Note: the PDK is modified. The flow below ran on IHP SG13G2 with a modified .lib file, in which the cells' delays, pin capacitances and power were randomly rescaled. The results are therefore not those of the original IHP SG13G2. The other PDK files (.lef, .gds, wire RC) are unchanged.

File: src/rtl/trace_cmd_sequencer.sv
// Trace command sequencer: accepts parser commands, issues one cache request
// at a time, handles clear/print/illegal opcodes and keeps hit/miss stats.
//
// Ports:
//   clk, rst                 clock, synchronous active-high reset
//   cmd_valid/cmd_ready      parser handshake; cmd_opcode, cmd_addr payload
//   cache_req/cache_ack      cache request handshake; cache_hit valid with ack
//   cache_op/tag/index       latched request fields, stable while cache_req=1
//   rd/wr/hit/miss_cnt       saturating statistics counters
//   dump_pulse, bad_op       one-cycle strobes for print and illegal opcodes
module trace_cmd_sequencer #(
  parameter int ADDR_W   = 32,
  parameter int INDEX_W  = 14,
  parameter int OFFSET_W = 6,
  parameter int CNT_W    = 32
) (
  input  logic                            clk,
  input  logic                            rst,
  input  logic                            cmd_valid,
  output logic                            cmd_ready,
  input  logic [3:0]                      cmd_opcode,
  input  logic [ADDR_W-1:0]               cmd_addr,
  output logic                            cache_req,
  output logic [2:0]                      cache_op,
  output logic [ADDR_W-INDEX_W-OFFSET_W-1:0] cache_tag,
  output logic [INDEX_W-1:0]              cache_index,
  input  logic                            cache_ack,
  input  logic                            cache_hit,
  output logic [CNT_W-1:0]                rd_cnt,
  output logic [CNT_W-1:0]                wr_cnt,
  output logic [CNT_W-1:0]                hit_cnt,
  output logic [CNT_W-1:0]                miss_cnt,
  output logic                            dump_pulse,
  output logic                            bad_op
);

  localparam int TAG_W = ADDR_W - INDEX_W - OFFSET_W;

  typedef enum logic [1:0] {
    S_IDLE,
    S_REQ,
    S_PRINT,
    S_ERR
  } state_t;

  state_t             state_q, state_d;
  logic [2:0]         op_q, op_d;
  logic [TAG_W-1:0]   tag_q, tag_d;
  logic [INDEX_W-1:0] index_q, index_d;
  logic [CNT_W-1:0]   rd_q, rd_d;
  logic [CNT_W-1:0]   wr_q, wr_d;
  logic [CNT_W-1:0]   hit_q, hit_d;
  logic [CNT_W-1:0]   miss_q, miss_d;

  // Byte-offset bits select within a line and carry no meaning here.
  logic unused_offset;
  assign unused_offset = ^cmd_addr[OFFSET_W-1:0];

  function automatic logic [CNT_W-1:0] sat_inc(
    input logic [CNT_W-1:0] v
  );
    return (&v) ? v : v + {{(CNT_W-1){1'b0}}, 1'b1};
  endfunction

  always_comb begin
    state_d = state_q;
    op_d    = op_q;
    tag_d   = tag_q;
    index_d = index_q;
    rd_d    = rd_q;
    wr_d    = wr_q;
    hit_d   = hit_q;
    miss_d  = miss_q;
    unique case (state_q)
      S_IDLE: begin
        if (cmd_valid) begin
          tag_d   = cmd_addr[ADDR_W-1:INDEX_W+OFFSET_W];
          index_d = cmd_addr[INDEX_W+OFFSET_W-1:OFFSET_W];
          case (cmd_opcode)
            4'd0, 4'd1, 4'd2, 4'd3,
            4'd4, 4'd5, 4'd6: begin
              op_d    = cmd_opcode[2:0];
              state_d = S_REQ;
            end
            4'd8: begin
              op_d    = 3'd7;
              state_d = S_REQ;
            end
            4'd9:    state_d = S_PRINT;
            default: state_d = S_ERR;
          endcase
        end
      end
      S_REQ: begin
        if (cache_ack) begin
          state_d = S_IDLE;
          case (op_q)
            3'd0, 3'd1, 3'd2: begin
              if (op_q == 3'd1) wr_d = sat_inc(wr_q);
              else              rd_d = sat_inc(rd_q);
              if (cache_hit) hit_d  = sat_inc(hit_q);
              else           miss_d = sat_inc(miss_q);
            end
            3'd7: begin
              rd_d   = '0;
              wr_d   = '0;
              hit_d  = '0;
              miss_d = '0;
            end
            default: ;
          endcase
        end
      end
      S_PRINT: state_d = S_IDLE;
      S_ERR:   state_d = S_IDLE;
      default: state_d = S_IDLE;
    endcase
  end

  always_ff @(posedge clk) begin
    if (rst) begin
      state_q <= S_IDLE;
      op_q    <= '0;
      tag_q   <= '0;
      index_q <= '0;
      rd_q    <= '0;
      wr_q    <= '0;
      hit_q   <= '0;
      miss_q  <= '0;
    end else begin
      state_q <= state_d;
      op_q    <= op_d;
      tag_q   <= tag_d;
      index_q <= index_d;
      rd_q    <= rd_d;
      wr_q    <= wr_d;
      hit_q   <= hit_d;
      miss_q  <= miss_d;
    end
  end

  assign cmd_ready   = (state_q == S_IDLE);
  assign cache_req   = (state_q == S_REQ);
  assign dump_pulse  = (state_q == S_PRINT);
  assign bad_op      = (state_q == S_ERR);
  assign cache_op    = op_q;
  assign cache_tag   = tag_q;
  assign cache_index = index_q;
  assign rd_cnt      = rd_q;
  assign wr_cnt      = wr_q;
  assign hit_cnt     = hit_q;
  assign miss_cnt    = miss_q;

endmodule
File: config.mk
export PLATFORM = ihp-sg13g2
export DESIGN_NAME = trace_cmd_sequencer
export DESIGN_NICKNAME = d
export VERILOG_FILES = /design/src/rtl/trace_cmd_sequencer.sv
export SDC_FILE = /design/constraint.sdc
export NUM_CORES = 1
export LEC_CHECK = 0
export ABC_AREA = 1
export BUFFER_PORTS_ARGS = -buffer_cell sg13g2_buf_1
export CAP_MARGIN = 10
export CORE_MARGIN = 20
export CORE_UTILIZATION = 27
export DETAILED_ROUTE_END_ITERATION = 10
export GPL_TIMING_DRIVEN = 0
export LIB_FILES = /design/modified/sg13g2_stdcell_typ_1p20V_25C.lib
export PLACE_DENSITY = 0.49
export SYNTH_ARGS = -nofsm -noshare
export SYNTH_HDL_FRONTEND = slang
export SYNTH_SLANG_ARGS = --single-unit
File: constraint.sdc
create_clock -name clk -period 5.15 [get_ports clk]
set_input_delay 0.2575 -clock clk [delete_from_list [all_inputs] [get_ports clk]]
set_output_delay 0.2575 -clock clk [all_outputs]
set_load 0.05 [all_outputs]
File: ihp-sg13g2_excerpts/config.mk
# Some lines of ihp-sg13g2/config.mk
# A value set with ?= is a default, which the design's own settings replace.
export DONT_USE_CELLS += \
sg13g2_lgcp_1 \
sg13g2_sighold \
sg13g2_slgcp_1 \
sg13g2_dfrbp_2
export MIN_ROUTING_LAYER    ?= Metal2
export MAX_ROUTING_LAYER    ?= Metal5
File: ihp-sg13g2_excerpts/tech.lef
# Some lines of ihp-sg13g2/lef/sg13g2_tech.lef
LAYER Metal2
  TYPE ROUTING ;
  DIRECTION VERTICAL ;
  PITCH 0.48 ;
  WIDTH 0.20 ;
END Metal2
LAYER Metal3
  TYPE ROUTING ;
  DIRECTION HORIZONTAL ;
  PITCH 0.42 ;
  WIDTH 0.20 ;
END Metal3
LAYER Metal4
  TYPE ROUTING ;
  DIRECTION VERTICAL ;
  PITCH 0.48 ;
  WIDTH 0.20 ;
END Metal4
LAYER Metal5
  TYPE ROUTING ;
  DIRECTION HORIZONTAL ;
  PITCH 0.42 ;
  WIDTH 0.20 ;
END Metal5
# Some lines of ihp-sg13g2/lef/sg13g2_stdcell.lef
SITE CoreSite
  CLASS CORE ;
  SIZE 0.48 BY 3.78 ;
END CoreSite
File: ihp-sg13g2_excerpts/setRC.tcl
# Some lines of ihp-sg13g2/setRC.tcl
# kohm/um and pF/um, for estimates until the routed wires are extracted.
set_layer_rc -layer Metal2 -resistance 2.53519E-03 -capacitance 1.69121E-04
set_layer_rc -layer Metal3 -resistance 1.54329E-03 -capacitance 1.82832E-04
set_layer_rc -layer Metal4 -resistance 6.31424E-04 -capacitance 1.66454E-04
set_layer_rc -layer Metal5 -resistance 6.84051E-04 -capacitance 8.57431E-05
set_wire_rc -signal -resistance 2.07259E-03 -capacitance 1.73072E-04
set_wire_rc -clock -resistance 2.48603E-03 -capacitance 1.44812E-04
File: ihp-sg13g2_excerpts/modified/cells.lib
/* Modified .lib (not the original IHP SG13G2 values) */
/* Excerpt of the modified library that the flow read. Cells: for some kinds of gate, the type with
   the most total area after synthesis of run 1. It also covers part of the worst setup path after
   layout of run 1. Some of that path's arcs have their delay table, with only the index points near
   the path's slews and loads. The other tables are samples, cut to their first index points. Other
   cells, attributes and tables are omitted. */
/* /design/modified/sg13g2_stdcell_typ_1p20V_25C.lib (modified) */
library (sg13g2_stdcell_typ_1p20V_25C) {
  delay_model : table_lookup;
  capacitive_load_unit (1,pf);
  leakage_power_unit : "1pW";
  time_unit : "1ns";
  voltage_unit : "1V";
  nom_voltage : 1.2;
  power_lut_template (POWER_7x7ds1) {
    variable_1 : input_transition_time;
    variable_2 : total_output_net_capacitance;
  }
  lu_table_template (TIMING_DELAY_7x7ds1) {
    variable_1 : input_net_transition;
    variable_2 : total_output_net_capacitance;
  }
  power_lut_template (passive_POWER_7x1ds1) {
    variable_1 : input_transition_time;
  }
  cell (sg13g2_a21oi_1) {
    area : 9.072;
    cell_leakage_power : 99.595;
    pin (Y) {
      direction : "output";
      function : "!((A1*A2)+B1)";
      timing () {
        related_pin : "A1";
        timing_sense : negative_unate;
        timing_type : combinational;
        cell_rise (TIMING_DELAY_7x7ds1) {
          index_1 ("0.0186, 0.0966, 0.174");
          index_2 ("0.001, 0.0234, 0.039");
          values ( \
            "0.0534776, 0.203721, 0.306359", \
            "0.0828185, 0.240725, 0.343846", \
            "0.0988797, 0.271835, 0.376268" \
          );
        }
      }
    }
    pin (A1) {
      direction : "input";
      capacitance : 0.00382768;
    }
    pin (A2) {
      direction : "input";
      capacitance : 0.00387285;
    }
    pin (B1) {
      direction : "input";
      capacitance : 0.00365543;
    }
  }
  cell (sg13g2_and2_1) {
    area : 9.072;
    cell_leakage_power : 137.61;
    pin (X) {
      direction : "output";
      function : "(A*B)";
      timing () {
        related_pin : "A";
        timing_sense : positive_unate;
        timing_type : combinational;
        cell_rise (TIMING_DELAY_7x7ds1) {
          index_1 ("0.0186, 0.0966");
          index_2 ("0.001, 0.0234");
          values ( \
            "0.0709383, 0.144538", \
            "0.105381, 0.180022" \
          );
        }
      }
    }
    pin (A) {
      direction : "input";
      capacitance : 0.00261884;
    }
    pin (B) {
      direction : "input";
      capacitance : 0.0026122;
    }
  }
  cell (sg13g2_buf_1) {
    area : 7.2576;
    cell_leakage_power : 68.3965;
    pin (X) {
      direction : "output";
      function : "A";
      timing () {
        related_pin : "A";
        timing_sense : positive_unate;
        timing_type : combinational;
        cell_rise (TIMING_DELAY_7x7ds1) {
          index_1 ("0.0186, 0.0966");
          index_2 ("0.001, 0.0234, 0.039, 0.0648");
          values ( \
            "0.0730603, 0.169513, 0.23357, 0.339304", \
            "0.121972, 0.219365, 0.283526, 0.389094" \
          );
        }
      }
    }
    pin (A) {
      direction : "input";
      capacitance : 0.00221812;
    }
  }
  cell (sg13g2_dfrbpq_1) {
    area : 48.9888;
    cell_leakage_power : 546.252;
    pin (Q) {
      direction : "output";
      function : "IQ";
      timing () {
        related_pin : "CLK";
        timing_sense : non_unate;
        timing_type : rising_edge;
        cell_rise (TIMING_DELAY_7x7ds1) {
          index_1 ("0.0186, 0.0966");
          index_2 ("0.0234, 0.039");
          values ( \
            "0.186107, 0.222492", \
            "0.21815, 0.254633" \
          );
        }
      }
    }
    pin (CLK) {
      direction : "input";
      capacitance : 0.00335131;
      internal_power () {
        rise_power (passive_POWER_7x1ds1) {
          index_1 ("0.0186, 0.0966, 0.174");
          values ( \
            "0.0173435, 0.016737, 0.0167784" \
          );
        }
      }
    }
    pin (D) {
      direction : "input";
      capacitance : 0.00171774;
    }
    pin (RESET_B) {
      direction : "input";
      capacitance : 0.00615486;
    }
    ff (IQ,IQN) {
      clear : "RESET_B'";
      clocked_on : "CLK";
      next_state : "D";
    }
  }
  cell (sg13g2_inv_1) {
    area : 5.4432;
    cell_leakage_power : 74.9738;
    pin (Y) {
      direction : "output";
      function : "!(A)";
      timing () {
        related_pin : "A";
        timing_sense : negative_unate;
        timing_type : combinational;
        cell_rise (TIMING_DELAY_7x7ds1) {
          index_1 ("0.0186, 0.0966");
          index_2 ("0.001, 0.0234");
          values ( \
            "0.0275567, 0.113762", \
            "0.0533768, 0.170688" \
          );
        }
      }
      internal_power () {
        related_pin : "A";
        rise_power (POWER_7x7ds1) {
          index_1 ("0.0186, 0.0966, 0.174");
          index_2 ("0.001, 0.0234");
          values ( \
            "0.00162466, 0.00208921", \
            "0.00162417, 0.00183061", \
            "0.0018205, 0.00177101" \
          );
        }
      }
    }
    pin (A) {
      direction : "input";
      capacitance : 0.00243733;
    }
  }
  cell (sg13g2_nand2_1) {
    area : 7.2576;
    cell_leakage_power : 62.5591;
    pin (Y) {
      direction : "output";
      function : "!(A*B)";
    }
    pin (A) {
      direction : "input";
      capacitance : 0.00334768;
    }
    pin (B) {
      direction : "input";
      capacitance : 0.00345462;
    }
  }
  cell (sg13g2_nand3_1) {
    area : 9.072;
    pin (Y) {
      direction : "output";
      function : "!(A*B*C)";
      timing () {
        related_pin : "A";
        timing_sense : negative_unate;
        timing_type : combinational;
        cell_fall (TIMING_DELAY_7x7ds1) {
          index_1 ("0.0966, 0.174, 0.3294");
          index_2 ("0.001, 0.0234, 0.039");
          values ( \
            "0.07428, 0.232277, 0.332421", \
            "0.0916275, 0.269992, 0.372118", \
            "0.115716, 0.332991, 0.445253" \
          );
        }
      }
    }
    pin (A) {
      direction : "input";
      capacitance : 0.00334053;
    }
    pin (B) {
      direction : "input";
      capacitance : 0.00349101;
    }
    pin (C) {
      direction : "input";
      capacitance : 0.00345584;
    }
  }
  cell (sg13g2_nor3_1) {
    area : 9.072;
    cell_leakage_power : 82.7232;
    pin (Y) {
      direction : "output";
      function : "!(A+B+C)";
      timing () {
        related_pin : "B";
        timing_sense : negative_unate;
        timing_type : combinational;
        cell_rise (TIMING_DELAY_7x7ds1) {
          index_1 ("0.0186, 0.0966, 0.174");
          index_2 ("0.001, 0.0234");
          values ( \
            "0.0713288, 0.270165", \
            "0.0964829, 0.298894", \
            "0.112423, 0.325133" \
          );
        }
      }
      internal_power () {
        related_pin : "C";
        rise_power (POWER_7x7ds1) {
          index_1 ("0.0186, 0.0966, 0.174");
          index_2 ("0.001, 0.0234, 0.039");
          values ( \
            "0.00420635, 0.00466904, 0.00465993", \
            "0.00401519, 0.00436526, 0.00438661", \
            "0.00418195, 0.00428629, 0.00430847" \
          );
        }
      }
    }
    pin (A) {
      direction : "input";
      capacitance : 0.00270988;
    }
    pin (B) {
      direction : "input";
      capacitance : 0.00272003;
    }
    pin (C) {
      direction : "input";
      capacitance : 0.00260888;
    }
  }
  cell (sg13g2_o21ai_1) {
    area : 9.072;
    cell_leakage_power : 105.111;
    pin (Y) {
      direction : "output";
      function : "!((A1+A2)*B1)";
      timing () {
        related_pin : "A1";
        timing_sense : negative_unate;
        timing_type : combinational;
        cell_rise (TIMING_DELAY_7x7ds1) {
          index_1 ("0.0186, 0.0966, 0.174");
          index_2 ("0.001, 0.0234, 0.039");
          values ( \
            "0.0721888, 0.241517, 0.357463", \
            "0.102976, 0.276515, 0.392766", \
            "0.122995, 0.306466, 0.423143" \
          );
        }
      }
    }
    pin (A1) {
      direction : "input";
      capacitance : 0.00293325;
    }
    pin (A2) {
      direction : "input";
      capacitance : 0.00290632;
    }
    pin (B1) {
      direction : "input";
      capacitance : 0.00279238;
    }
  }
  cell (sg13g2_tiehi) {
    area : 7.2576;
    cell_leakage_power : 52.8402;
    pin (L_HI) {
      direction : "output";
      function : "1";
    }
  }
  cell (sg13g2_xnor2_1) {
    area : 14.5152;
    cell_leakage_power : 223.982;
    pin (Y) {
      direction : "output";
      function : "!(A^B)";
      timing () {
        related_pin : "A";
        timing_sense : non_unate;
        timing_type : combinational;
        cell_rise (TIMING_DELAY_7x7ds1) {
          index_1 ("0.0186, 0.0966, 0.174");
          index_2 ("0.001, 0.0234, 0.039");
          values ( \
            "0.0788743, 0.270302, 0.400703", \
            "0.11881, 0.316945, 0.447875", \
            "0.143618, 0.357232, 0.489292" \
          );
        }
      }
    }
    pin (A) {
      direction : "input";
      capacitance : 0.00618397;
    }
    pin (B) {
      direction : "input";
      capacitance : 0.00559714;
    }
  }
}
The following results are with the modified .lib, not the original.
The excerpt's cells in the synthesized netlist of run 1
- instances and area (cell ; count ; area (um2)):
    dfrbpq_1 ; 159 ; 7789.2
    nor3_1 ; 322 ; 2921.2
    inv_1 ; 127 ; 691.3
    o21ai_1 ; 58 ; 526.2
    nand2_1 ; 68 ; 493.5
    buf_1 ; 55 ; 399.2
    a21oi_1 ; 37 ; 335.7
    nand3_1 ; 23 ; 208.7
    xnor2_1 ; 2 ; 29.0
    and2_1 ; 2 ; 18.1
    tiehi ; 1 ; 7.3
    types not in the excerpt (15) ; 409 ; 3639.7
    total ; 1263 ; 17059.0

Slew, load and delay along the final worst setup path of run 1
Extracted parasitics: loads include the wires, and delays are computed at the effective capacitance, not at the whole load.
- path kind: flip-flop to flip-flop
- launch clock arrival: 0.6013 ns
- arc by arc (cell ; pins ; transitions ; wire delay to the input (ns) ; input slew (ns) ; fanout ; load (pF) ; arc delay (ns) ; output arrival (ns)):
    dfrbpq_1 ; CLK -> Q ; rise -> rise ; 0.0000 ; 0.0463 ; 6 ; 0.0271 ; 0.2058 ; 0.8070
    nand3_1 ; A -> Y ; rise -> fall ; 0.0005 ; 0.0972 ; 1 ; 0.0035 ; 0.0924 ; 0.8999
    nor2b_1 ; A -> Y ; fall -> rise ; 0.0000 ; 0.0705 ; 3 ; 0.0114 ; 0.1159 ; 1.0159
    nand2_1 ; A -> Y ; rise -> fall ; 0.0001 ; 0.1148 ; 1 ; 0.0033 ; 0.0728 ; 1.0888
    nor2b_1 ; A -> Y ; fall -> rise ; 0.0000 ; 0.0512 ; 3 ; 0.0119 ; 0.1121 ; 1.2010
    nand2_1 ; A -> Y ; rise -> fall ; 0.0001 ; 0.1166 ; 1 ; 0.0033 ; 0.0730 ; 1.2741
    nor2b_1 ; A -> Y ; fall -> rise ; 0.0000 ; 0.0514 ; 3 ; 0.0127 ; 0.1172 ; 1.3913
    nand2_1 ; A -> Y ; rise -> fall ; 0.0002 ; 0.1230 ; 1 ; 0.0032 ; 0.0742 ; 1.4656
    nor2b_1 ; A -> Y ; fall -> rise ; 0.0000 ; 0.0523 ; 3 ; 0.0125 ; 0.1161 ; 1.5817
    nand2_1 ; A -> Y ; rise -> fall ; 0.0002 ; 0.1213 ; 1 ; 0.0034 ; 0.0745 ; 1.6564
    nor2b_1 ; A -> Y ; fall -> rise ; 0.0000 ; 0.0526 ; 3 ; 0.0124 ; 0.1155 ; 1.7719
    nand2_1 ; A -> Y ; rise -> fall ; 0.0001 ; 0.1204 ; 1 ; 0.0035 ; 0.0751 ; 1.8472
    [9 not listed] ; -- ; -- ; -- ; -- ; -- ; -- ; -- ; --
    nand2_1 ; A -> Y ; rise -> fall ; 0.0001 ; 0.1141 ; 2 ; 0.0094 ; 0.1072 ; 2.8560
    nor2_1 ; B -> Y ; fall -> rise ; 0.0001 ; 0.0834 ; 3 ; 0.0120 ; 0.1248 ; 2.9808
    nand3_1 ; A -> Y ; rise -> fall ; 0.0001 ; 0.1211 ; 1 ; 0.0071 ; 0.1248 ; 3.1057
    nor4_1 ; D -> Y ; fall -> rise ; 0.0001 ; 0.1008 ; 1 ; 0.0102 ; 0.2083 ; 3.3141
    nor2b_1 ; A -> Y ; rise -> fall ; 0.0002 ; 0.2268 ; 1 ; 0.0054 ; 0.0816 ; 3.3958
    nor2_2 ; B -> Y ; fall -> rise ; 0.0000 ; 0.0578 ; 3 ; 0.0156 ; 0.0901 ; 3.4860
    buf_2 ; A -> X ; rise -> rise ; 0.0001 ; 0.0903 ; 3 ; 0.0130 ; 0.1604 ; 3.6464
    buf_1 ; A -> X ; rise -> rise ; 0.0000 ; 0.0580 ; 8 ; 0.0480 ; 0.2952 ; 3.9417
    buf_2 ; A -> X ; rise -> rise ; 0.0004 ; 0.2941 ; 3 ; 0.0155 ; 0.2483 ; 4.1904
    buf_1 ; A -> X ; rise -> rise ; 0.0001 ; 0.0756 ; 8 ; 0.0368 ; 0.2607 ; 4.4512
    nor3_1 ; C -> Y ; rise -> fall ; 0.0005 ; 0.2281 ; 1 ; 0.0054 ; 0.0858 ; 4.5375
    nor3_1 ; B -> Y ; fall -> rise ; 0.0001 ; 0.0706 ; 1 ; 0.0034 ; 0.1093 ; 4.6469
- arrival time: 4.6469 ns
- required time: 5.6359 ns
- path slack: 0.9890 ns

The following results are with the modified .lib, not the original.
==> run metrics, run 1 <==
status=finished with violations; failing checks=fanout limit; row count=65; Core Region=0.0617 mm2; wire length per cell=25.6 um; top cell type by total area after synthesis=dfrbpq_1; placed cell count=roughly 1700; port bufs=194; gr ovfl total=0; root buffer cell=buf_8; Hold Vio Cnt, Final=0; WL final=45.4 mm; Worst-Skew Late Latency=600 ps; Critical Path Most Common Cell=nor2b_1; Worst-Margin Slew=518 ps; Finished Layout Cells=1770; switching share of total power=0.162; Synth warnings=1; Startpoint Class=flop; Slowest Stage Delay on Critical Path=300 ps; Tapcell Cnt=0; initial antenna violation count=0; Syn Inst Count=1263; Pwr Density=slightly above 200 mW/mm2; Leakage Power=2290 nW; TNS Setup=0 ps; top cell family by delay on the critical path=simple AND/OR/NAND/NOR gates; Min-Delay Path Class=input pin to flop; Post-CTS Resized=0; Crit. End Element=flop; Req. time, crit path=5640 ps; largest net degree at the start of global routing=17; residual DRC count=0; max_cap viols=0; Area Growth Syn to Fin=30.0%; # diodes=0; Synth top area share=0.457; final worst-path cycle share=0.808; CTS Sinks=159; crit path DAT=between 4000 and 5000 ps; vias per cell=5.32; total power=around 4.5 mW; WP buf/inv=4; Final Max Tran Viols=0; Cell Int Power=3.75 mW; Comb power frac=0.078; gr usage total=0.0699; post-route ant nets=0; Post-Syn Area=0.0171 mm2; Max Freq=240 MHz; leading post-synthesis cells by cell area=dfrbpq_1 (46%), nor3_1 (17%), nor2_1 (12%); global-route wire length before repair=67.5 mm; # IOs=202; Mean Syn Cell Area=about 14 um2; Period minus WS final=4160 ps; nets=1812; die area=0.0849 mm2; Net Switching=approximately 720 uW; slowest CP cell=buf_1; Finish-stage setup viols=0; post-synth cell types=26; routed vias=9425; Yosys reg bits=159; Die H=291 um; Worst Skew=9.64 ps; Post-DP HPWL=35.9 mm; max-fanout violation count=1; setup bufs post-CTS=0; Worst-path clk slew=50 ps; Crit Path Category=flop to flop; H-tree lvl count=5; CTS tree=done; number of global-route vias before repair=about 9400; Seq/Total Area, Yosys=0.457; sequential power share=0.615; peak supply drop=1.74 mV; DR iter-0 viols=428; CTS Buf Count=49; Max-slew headroom=0.793; Die Width=between 200 and 300 um; filler instances=roughly 4100; CP max FO=8; Hold WS=157 ps; routability cong.=0.551; Initial Util=0.277; clock group share of total power=0.307; RSZ-0062 raised after global routing=no; clock buffer depth=3; share of layout cells above drive strength 1=0.0689; Initial DRT Pass Iterations=5
==> power by group through the flow <==
stage | Combinational [mW] | Sequential [mW] | Clock, mW
2_1_floorplan | 0.154 | 2.87 | 0
3_3_place_gp | 0.323 | 2.78 | 0
3_5_place_dp | 0.337 | 2.79 | 0
4_1_cts | 0.353 | 2.75 | 1.40
5_1_grt | 0.383 | 2.75 | 1.46
6_report | 0.349 | 2.75 | 1.37
==> synth_stat cells <==
cell type  number
inv_1         127
buf_8           9
buf_1          55
nand4_1         2
nand3b_1        1
buf_4          12
tiehi           1
nor2b_2        18
nor2_2          8
nand3_1        23
nor3_1        322
nand2b_1        5
nor2b_1        34
nand2_1        68
buf_2           4
a21oi_1        37
nand2_2         5
o21ai_1        58
nor2_1        288
nor4_1          6
and2_1          2
xnor2_1         2
dfrbpq_1      159
nor3_2         15
buf_16          1
a21o_1          1
==> kinds of logic (layout without fill, tap and decap cells) <==
| group | after synthesis | in the layout | share of synthesized area |
|---|---|---|---|
| AO/OA/AOI/OAI | 96 | 96 | 0.0513 |
| buffers and inverters | 208 | 557 | 0.0914 |
| other | 1 | 159 | 0.000425 |
| flip-flops | 159 | 159 | 0.457 |
| XOR/XNOR | 2 | 2 | 0.00170 |
| AND/OR/NAND/NOR | 797 | 797 | 0.399 |
==> registers in the layout, summed over array words and instances (netlist names) <==
signal,count
hit_cnt,32
miss_cnt,32
rd_cnt,32
wr_cnt,32
cache_index,14
cache_tag,12
cache_op,3
state_q,2
==> cells in the final DEF (no fill, tap or decap) <==
cell	count
buf_8	42
nor2_2	8
nor3_1	322
a21oi_1	37
nand2_2	5
nor2b_1	34
buf_2	4
nor4_1	6
nor2_1	288
o21ai_1	58
nand3b_1	1
dfrbpq_1	159
buf_1	322
a21o_1	1
nand4_1	2
and2_1	2
buf_4	13
nand2b_1	5
nor3_2	15
tiehi	159
dlygate4sd3_1	32
inv_1	127
buf_16	17
nor2b_2	18
nand3_1	23
nand2_1	68
xnor2_1	2
==> through the flow <==
stage	utilization	setup slack (ps)	area, um2
4_1_cts	0.360	992	22200
5_1_grt	0.360	391	22200
6_report	0.360	989	22200
3_3_place_gp	0.318	1510	19600
3_5_place_dp	0.327	1020	20100
2_1_floorplan	-	1990	18200
==> metal layers <==
layer / up-vias / GRT usage / wire length [um]
Metal1: 5117 / - / -
Metal2: 4165 / 0.171 / 24000
Metal3: 143 / 0.114 / 20400
Metal4: 0 / 0.000709 / 933
Metal5: - / 0 / 0
==> worst paths after layout <==
kind / from / to / slack, ps / cells past startpoint
setup / recovery: hit_cnt[0]$_SDFFE_PP0P_ / hit_cnt[19]$_SDFFE_PP0P_ / 990 / 32
hold / removal: rst / wr_cnt[15]$_SDFFE_PP0P_ / 160 / 3
setup reg to reg: hit_cnt[0]$_SDFFE_PP0P_ / hit_cnt[19]$_SDFFE_PP0P_ / 990 / 32
hold reg to reg: cache_index[12]$_SDFFE_PP0P_ / cache_index[12]$_SDFFE_PP0P_ / 280 / 2
==> worst min-delay path, stage by stage <==
cell	delay [ps]
buf_1	190
buf_1	220
nor3_1	70
==> layout make-up <==
type,instances,area [um2],area share
Tie cell,159,1150,0.0520
Sequential cell,159,7790,0.351
Buffer,81,867,0.0391
Clock buffer,50,1520,0.0685
Timing Repair Buffer,299,2460,0.111
Inverter,127,691,0.0312
Multi-Input combinational cell,895,7700,0.347
==> repair_timing <==
action	in CTS	in global routing
hold endpoints to repair	31	0
hold buffers	32	0
endpoints found under the setup margin	0	0
No activity file was read; power rests on OpenSTA's default activity.
==> run 2, diff against run 1 <==
Clock period 5.15 ns to 4 ns, I/O delays scaled along.
The following results are with the modified .lib, not the original.
==> run metrics, run 2 (same netlist as run 1, synthesis figures left out) <==
largest net degree at the start of global routing=17 (unchanged); nets=1849 (was 1812); Finish-stage setup viols=0 (unchanged); placed cell count=1688 (unchanged); DR iter-0 viols=429 (was 428); fin util=0.367 (was 0.360); Reg-to-Reg Start=wr_cnt[1]$_SDFFE_PP0P_ (was hit_cnt[0]$_SDFFE_PP0P_); Req. time, crit path=4490 ps (was 5640 ps); Final Max Tran Viols=0 (unchanged); Multi-input gate area=0.00774 mm2 (was 0.00770 mm2); wire length per cell=25.4 um (was 25.6 um); peak supply drop=2.16 mV (was 1.74 mV); Crit Path Category=flop to flop (unchanged); filler instances=4139 (was 4147); Worst Skew=9.19 ps (was 9.64 ps); Post-DP HPWL=35.9 mm (unchanged); root buffer cell=buf_8 (unchanged); CP max FO=8 (unchanged); H-tree lvl count=5 (unchanged); # diodes=0 (unchanged); port bufs=194 (unchanged); max-fanout violation count=1 (unchanged); row count=65 (unchanged); Min-Delay Path Class=input pin to flop (unchanged); commonest non-fill, non-tap cell in the layout=buf_1; gr usage total=0.0699 (unchanged); Worst-path clk slew=50 ps (about the same); CTS Sinks=159 (unchanged); clock buffer depth=3 (unchanged); Hold Vio Cnt, Final=0 (unchanged); global-route wire length before repair=67.4 mm (was 67.5 mm); Core Region=0.0617 mm2 (unchanged); gr ovfl total=0 (unchanged); critical hold path startpoint=rst (unchanged); # IOs=202 (unchanged); WL final=45.9 mm (was 45.4 mm); Leakage Power=2270 nW (was 2290 nW); Die H=291 um (unchanged); Finished Layout Cells=1807 (was 1770); Period minus WS final=3780 ps (was 4160 ps); Area Growth Syn to Fin=32.8% (was 30.0%); Startpoint Class=flop (unchanged); most frequent cells in the layout=buf_1 (338), nor3_1 (322), nor2_1 (288) (was buf_1 (322), nor3_1 (322), nor2_1 (288)); Max Freq=265 MHz (was 240 MHz); register area=0.00779 mm2 (about the same); crit path DAT=4270 ps (was 4650 ps); share of layout cells above drive strength 1=0.0847 (was 0.0689); failing checks=fanout limit (unchanged); Worst-Margin Slew=453 ps (was 518 ps); final worst-path cycle share=0.944 (was 0.808); Pwr Density=255 mW/mm2 (was 202 mW/mm2); Initial DRT Pass Iterations=5 (unchanged); post-route ant nets=0 (unchanged); vias per cell=5.31 (was 5.32); Initial Util=0.277 (unchanged); Max-slew headroom=0.819 (was 0.793); routability cong.=0.551 (unchanged); max_cap viols=0 (unchanged); Critical Path Start=wr_cnt[1]$_SDFFE_PP0P_ (was hit_cnt[0]$_SDFFE_PP0P_); Die Width=291 um (unchanged); Crit. End Element=flop (unchanged); CTS tree=done (unchanged); number of global-route vias before repair=9398 (was 9394); CTS Buf Count=49 (unchanged); routed vias=9595 (was 9425); residual DRC count=0 (unchanged); initial antenna violation count=0 (unchanged); die area=0.0849 mm2 (unchanged); Tapcell Cnt=0 (unchanged); Worst-Skew Late Latency=600 ps (about the same); status=finished with violations (unchanged)
==> run 2: cell count changes in the layout (fill, tap and decap cells not counted), sizes merged <==
cell and delta:
buf +36, dlygate4sd3 +1
==> run 2: worst max-delay path: stages (launching register included) <==
cell      delay [ps]
dfrbpq_1         210
nand2_2           90
nor3_2           130
nand3_1          180
nor3_2           180
nand3_1          170
nor3_2           140
nand3_1          160
nor3_2           170
nand3_1          160
nor3_2           160
nand3_1          190
nor3_2           180
nand3_1          210
nor3_2           180
nand3_1          180
nor3_2           110
nor2b_1           60
nor2b_2           60
buf_8            140
nor2b_2           40
buf_8            130
buf_8            120
buf_2            180
nor2_1            80
nor3_1            40
==> run 2: repair_timing <==
item,4_1_cts,5_1_grt
setup endpoints to repair,8,108
gates resized for setup,2,46
setup buffers,0,36
hold buffers,33,0
cloned,0,0
pin swaps,0,25
endpoints found under the hold margin,31,0
==> run 2: final timing paths <==
path              slack, ps  cells after the start                      endpoint
setup / recovery        220                     25       wr_cnt[23]$_SDFFE_PP0P_
hold / removal           90                      3       wr_cnt[15]$_SDFFE_PP0P_
setup reg to reg        220                     25       wr_cnt[23]$_SDFFE_PP0P_
hold reg to reg         280                      2  cache_index[12]$_SDFFE_PP0P_
==> run 2: area by class of cell <==
cell class                 instances  share of cell area
inverter                         127              0.0305
clock buffer                      50              0.0670
sequential                       159               0.344
buffer                            81              0.0400
timing repair buffer             336               0.126
tie                              159              0.0509
multi-input combinational        895               0.342
==> run 2: where the power goes <==
part           switching, mW  total, mW  internal, mW
clock network          0.595       1.77          1.17
registers             0.0374       3.54          3.51
logic                  0.301      0.460         0.159
==> run 2: through the flow <==
step                hold slack (ps)  power (mW)  worst slack (ps)  instance area [um2]  setup TNS, ps
floorplan                       325        3.89               841                18200              0
global placement                267        4.00               360                19600              0
detailed placement              271        4.02              -132                20100           -963
CTS                            83.8        5.80              52.9                22200              0
global route                    101        5.93             -77.0                22700           -987
finish                         87.0        5.77               223                22700              0
==> run 2: routing by layer <==
layer | up-vias | track usage | wire length (um)
Metal1 | 5198 | - | -
Metal2 | 4276 | 0.171 | 24500
Metal3 | 121 | 0.114 | 20600
Metal4 | 0 | 0.000709 | 814
Metal5 | - | 0 | 0
==> run 3, diff against run 2 <==
Settings changed: PLACE_DENSITY 0.49 to unset.
The following results are with the modified .lib, not the original.
==> run metrics, run 3 (same netlist as run 1, synthesis figures left out) <==
status=finished with violations (unchanged); failing checks=fanout limit, setup timing (was fanout limit); Area Growth Syn to Fin=33.7% (was 32.8%); sequential power share=0.614 (about the same); Placed Area=0.0201 mm2 (unchanged); total power=5.77 mW (about the same); highest routed layer=Metal5 (was Metal4); Req. time, crit path=4470 ps (was 4490 ps); crit path DAT=4470 ps (was 4270 ps); CTS tree=done (unchanged); Final Max Tran Viols=0 (unchanged); Slowest Stage Delay on Critical Path=180 ps (was 210 ps); Period minus WS final=4000 ps (was 3780 ps); switching share of total power=0.162 (about the same); Worst Skew=21.7 ps (was 9.19 ps); Tapcell Cnt=0 (unchanged); port bufs=194 (unchanged); fin worst setup slack=-1.84 ps (was 223 ps); CP max FO=4 (was 8); Crit Path Category=flop to flop (unchanged); clock group share of total power=0.306 (about the same); wire length per cell=25.6 um (was 25.4 um); WL final=46.9 mm (was 45.9 mm); largest net degree at the start of global routing=17 (unchanged); Finish-stage setup viols=1 (was 0); gr usage total=0.0712 (was 0.0699); Die Width=291 um (unchanged); DR iter-0 viols=699 (was 429); Comb power frac=0.080 (about the same); fin util=0.370 (was 0.367); vias per cell=5.48 (was 5.31); Cell Int Power=4.83 mW (about the same); Min-Delay Path Class=input pin to flop (unchanged); Die H=291 um (unchanged); slowest CP cell=dfrbpq_1 (unchanged); peak supply drop=3.01 mV (was 2.16 mV); global-route wire length before repair=69.1 mm (was 67.4 mm); gr ovfl total=0 (unchanged); Crit. End Element=flop (unchanged); post-route ant nets=0 (unchanged); CTS Buf Count=49 (unchanged); root buffer cell=buf_8 (unchanged); Startpoint Class=flop (unchanged); Initial Util=0.277 (unchanged); routability cong.=0.545 (was 0.551); Core Region=0.0617 mm2 (unchanged); commonest non-fill, non-tap cell in the layout=buf_1 (unchanged); Worst-Skew Late Latency=600 ps (about the same); residual DRC count=0 (unchanged); # IOs=202 (unchanged); Initial DRT Pass Iterations=4 (was 5); most frequent cells in the layout=buf_1 (362), nor3_1 (322), nor2_1 (287) (was buf_1 (338), nor3_1 (322), nor2_1 (288)); pre-CTS WS=-150 ps (was -132 ps); final instance area=0.0228 mm2 (was 0.0227 mm2); r2r setup slk=-2 ps (was 220 ps); filler instances=4046 (was 4139); row count=65 (unchanged); TNS Setup=-1.84 ps (was 0 ps); share of layout cells above drive strength 1=0.0835 (was 0.0847); # diodes=0 (unchanged); max_cap viols=0 (unchanged); WP buf/inv=29 (was 4); number of global-route vias before repair=9669 (was 9398); routed vias=10041 (was 9595); placed cell count=1688 (unchanged); Finished Layout Cells=1832 (was 1807); Critical Path Most Common Cell=buf_1 (was nor3_2); initial antenna violation count=0 (unchanged); Worst-path clk slew=40 ps (was 50 ps); CTS Sinks=159 (unchanged); Leakage Power=2270 nW (about the same); Post-DP HPWL=36.5 mm (was 35.9 mm); Worst-Margin Slew=466 ps (was 453 ps); die area=0.0849 mm2 (unchanged); Net Switching=932 uW (was 933 uW); Max Freq=250 MHz (was 265 MHz); Metal2 WL=24.4 mm (was 24.5 mm); Hold WS=88.9 ps (was 87.0 ps); max-fanout violation count=1 (unchanged); Max-slew headroom=0.814 (was 0.819); clock buffer depth=3 (unchanged); nets=1874 (was 1849); Hold Vio Cnt, Final=0 (unchanged); top cell family by delay on the critical path=buffers and inverters (was simple AND/OR/NAND/NOR gates); H-tree lvl count=5 (unchanged); Metal3 wire length=20.4 mm (was 20.6 mm); final worst-path cycle share=1.00 (was 0.944); Pwr Density=253 mW/mm2 (was 255 mW/mm2); Metal4 WL=2.04 mm (was 814 um)
-- run 3: changes by cell type in the layout (fill, tap and decap cells not counted) --
cell	previous run	this run
nor2_2	8	9
nor2_1	288	287
buf_1	338	362
nor2b_2	24	23
nor2b_1	28	29
nand2_2	7	6
buf_8	47	45
nand2_1	66	67
buf_2	11	14
-- run 3: cell type report --
class	count	area, um2	share of cell area
Clock buffer	50	1520	0.0666
Timing Repair Buffer	362	3040	0.133
Buffer	80	876	0.0384
Tie cell	159	1150	0.0506
Inverter	127	691	0.0303
Multi-Input combinational cell	895	7740	0.339
Sequential cell	159	7790	0.342
-- run 3: worst paths after layout --
kind,from,endpoint,cells after the start
max,wr_cnt[2]$_SDFFE_PP0P_,wr_cnt[5]$_SDFFE_PP0P_,35
min,rst,hit_cnt[29]$_SDFFE_PP0P_,3
max reg2reg,wr_cnt[2]$_SDFFE_PP0P_,wr_cnt[5]$_SDFFE_PP0P_,35
min reg2reg,wr_cnt[31]$_SDFFE_PP0P_,wr_cnt[31]$_SDFFE_PP0P_,2
-- run 3: what timing repair did --
item / in CTS / in global routing
hold endpoints to repair: 31 / 0
resized for setup: 2 / 45
pin swaps: 0 / 24
setup buffers: 0 / 62
setup endpoints to repair: 8 / 104
hold buffers: 33 / 0
-- run 3: power groups by stage --
stage / combinational (mW) / sequential (mW) / clock [mW]
6_report: 0.460 / 3.54 / 1.77
3_3_place_gp: 0.412 / 3.58 / 0
2_1_floorplan: 0.199 / 3.69 / 0
4_1_cts: 0.455 / 3.54 / 1.80
3_5_place_dp: 0.434 / 3.59 / 0
5_1_grt: 0.504 / 3.55 / 1.88
-- run 3: worst register-to-register path, delay by kind of cell (launching register included) --
family / cells / stage delay (ps)
buffers and inverters: 29 / 3220
flip-flops: 1 / 180
AND/OR/NAND/NOR: 6 / 470
-- run 3: layer usage --
layer   up-vias  global-route usage
Metal1     5253                   -
Metal5        -                   0
Metal2     4498               0.174
Metal4        2             0.00369
Metal3      288               0.114
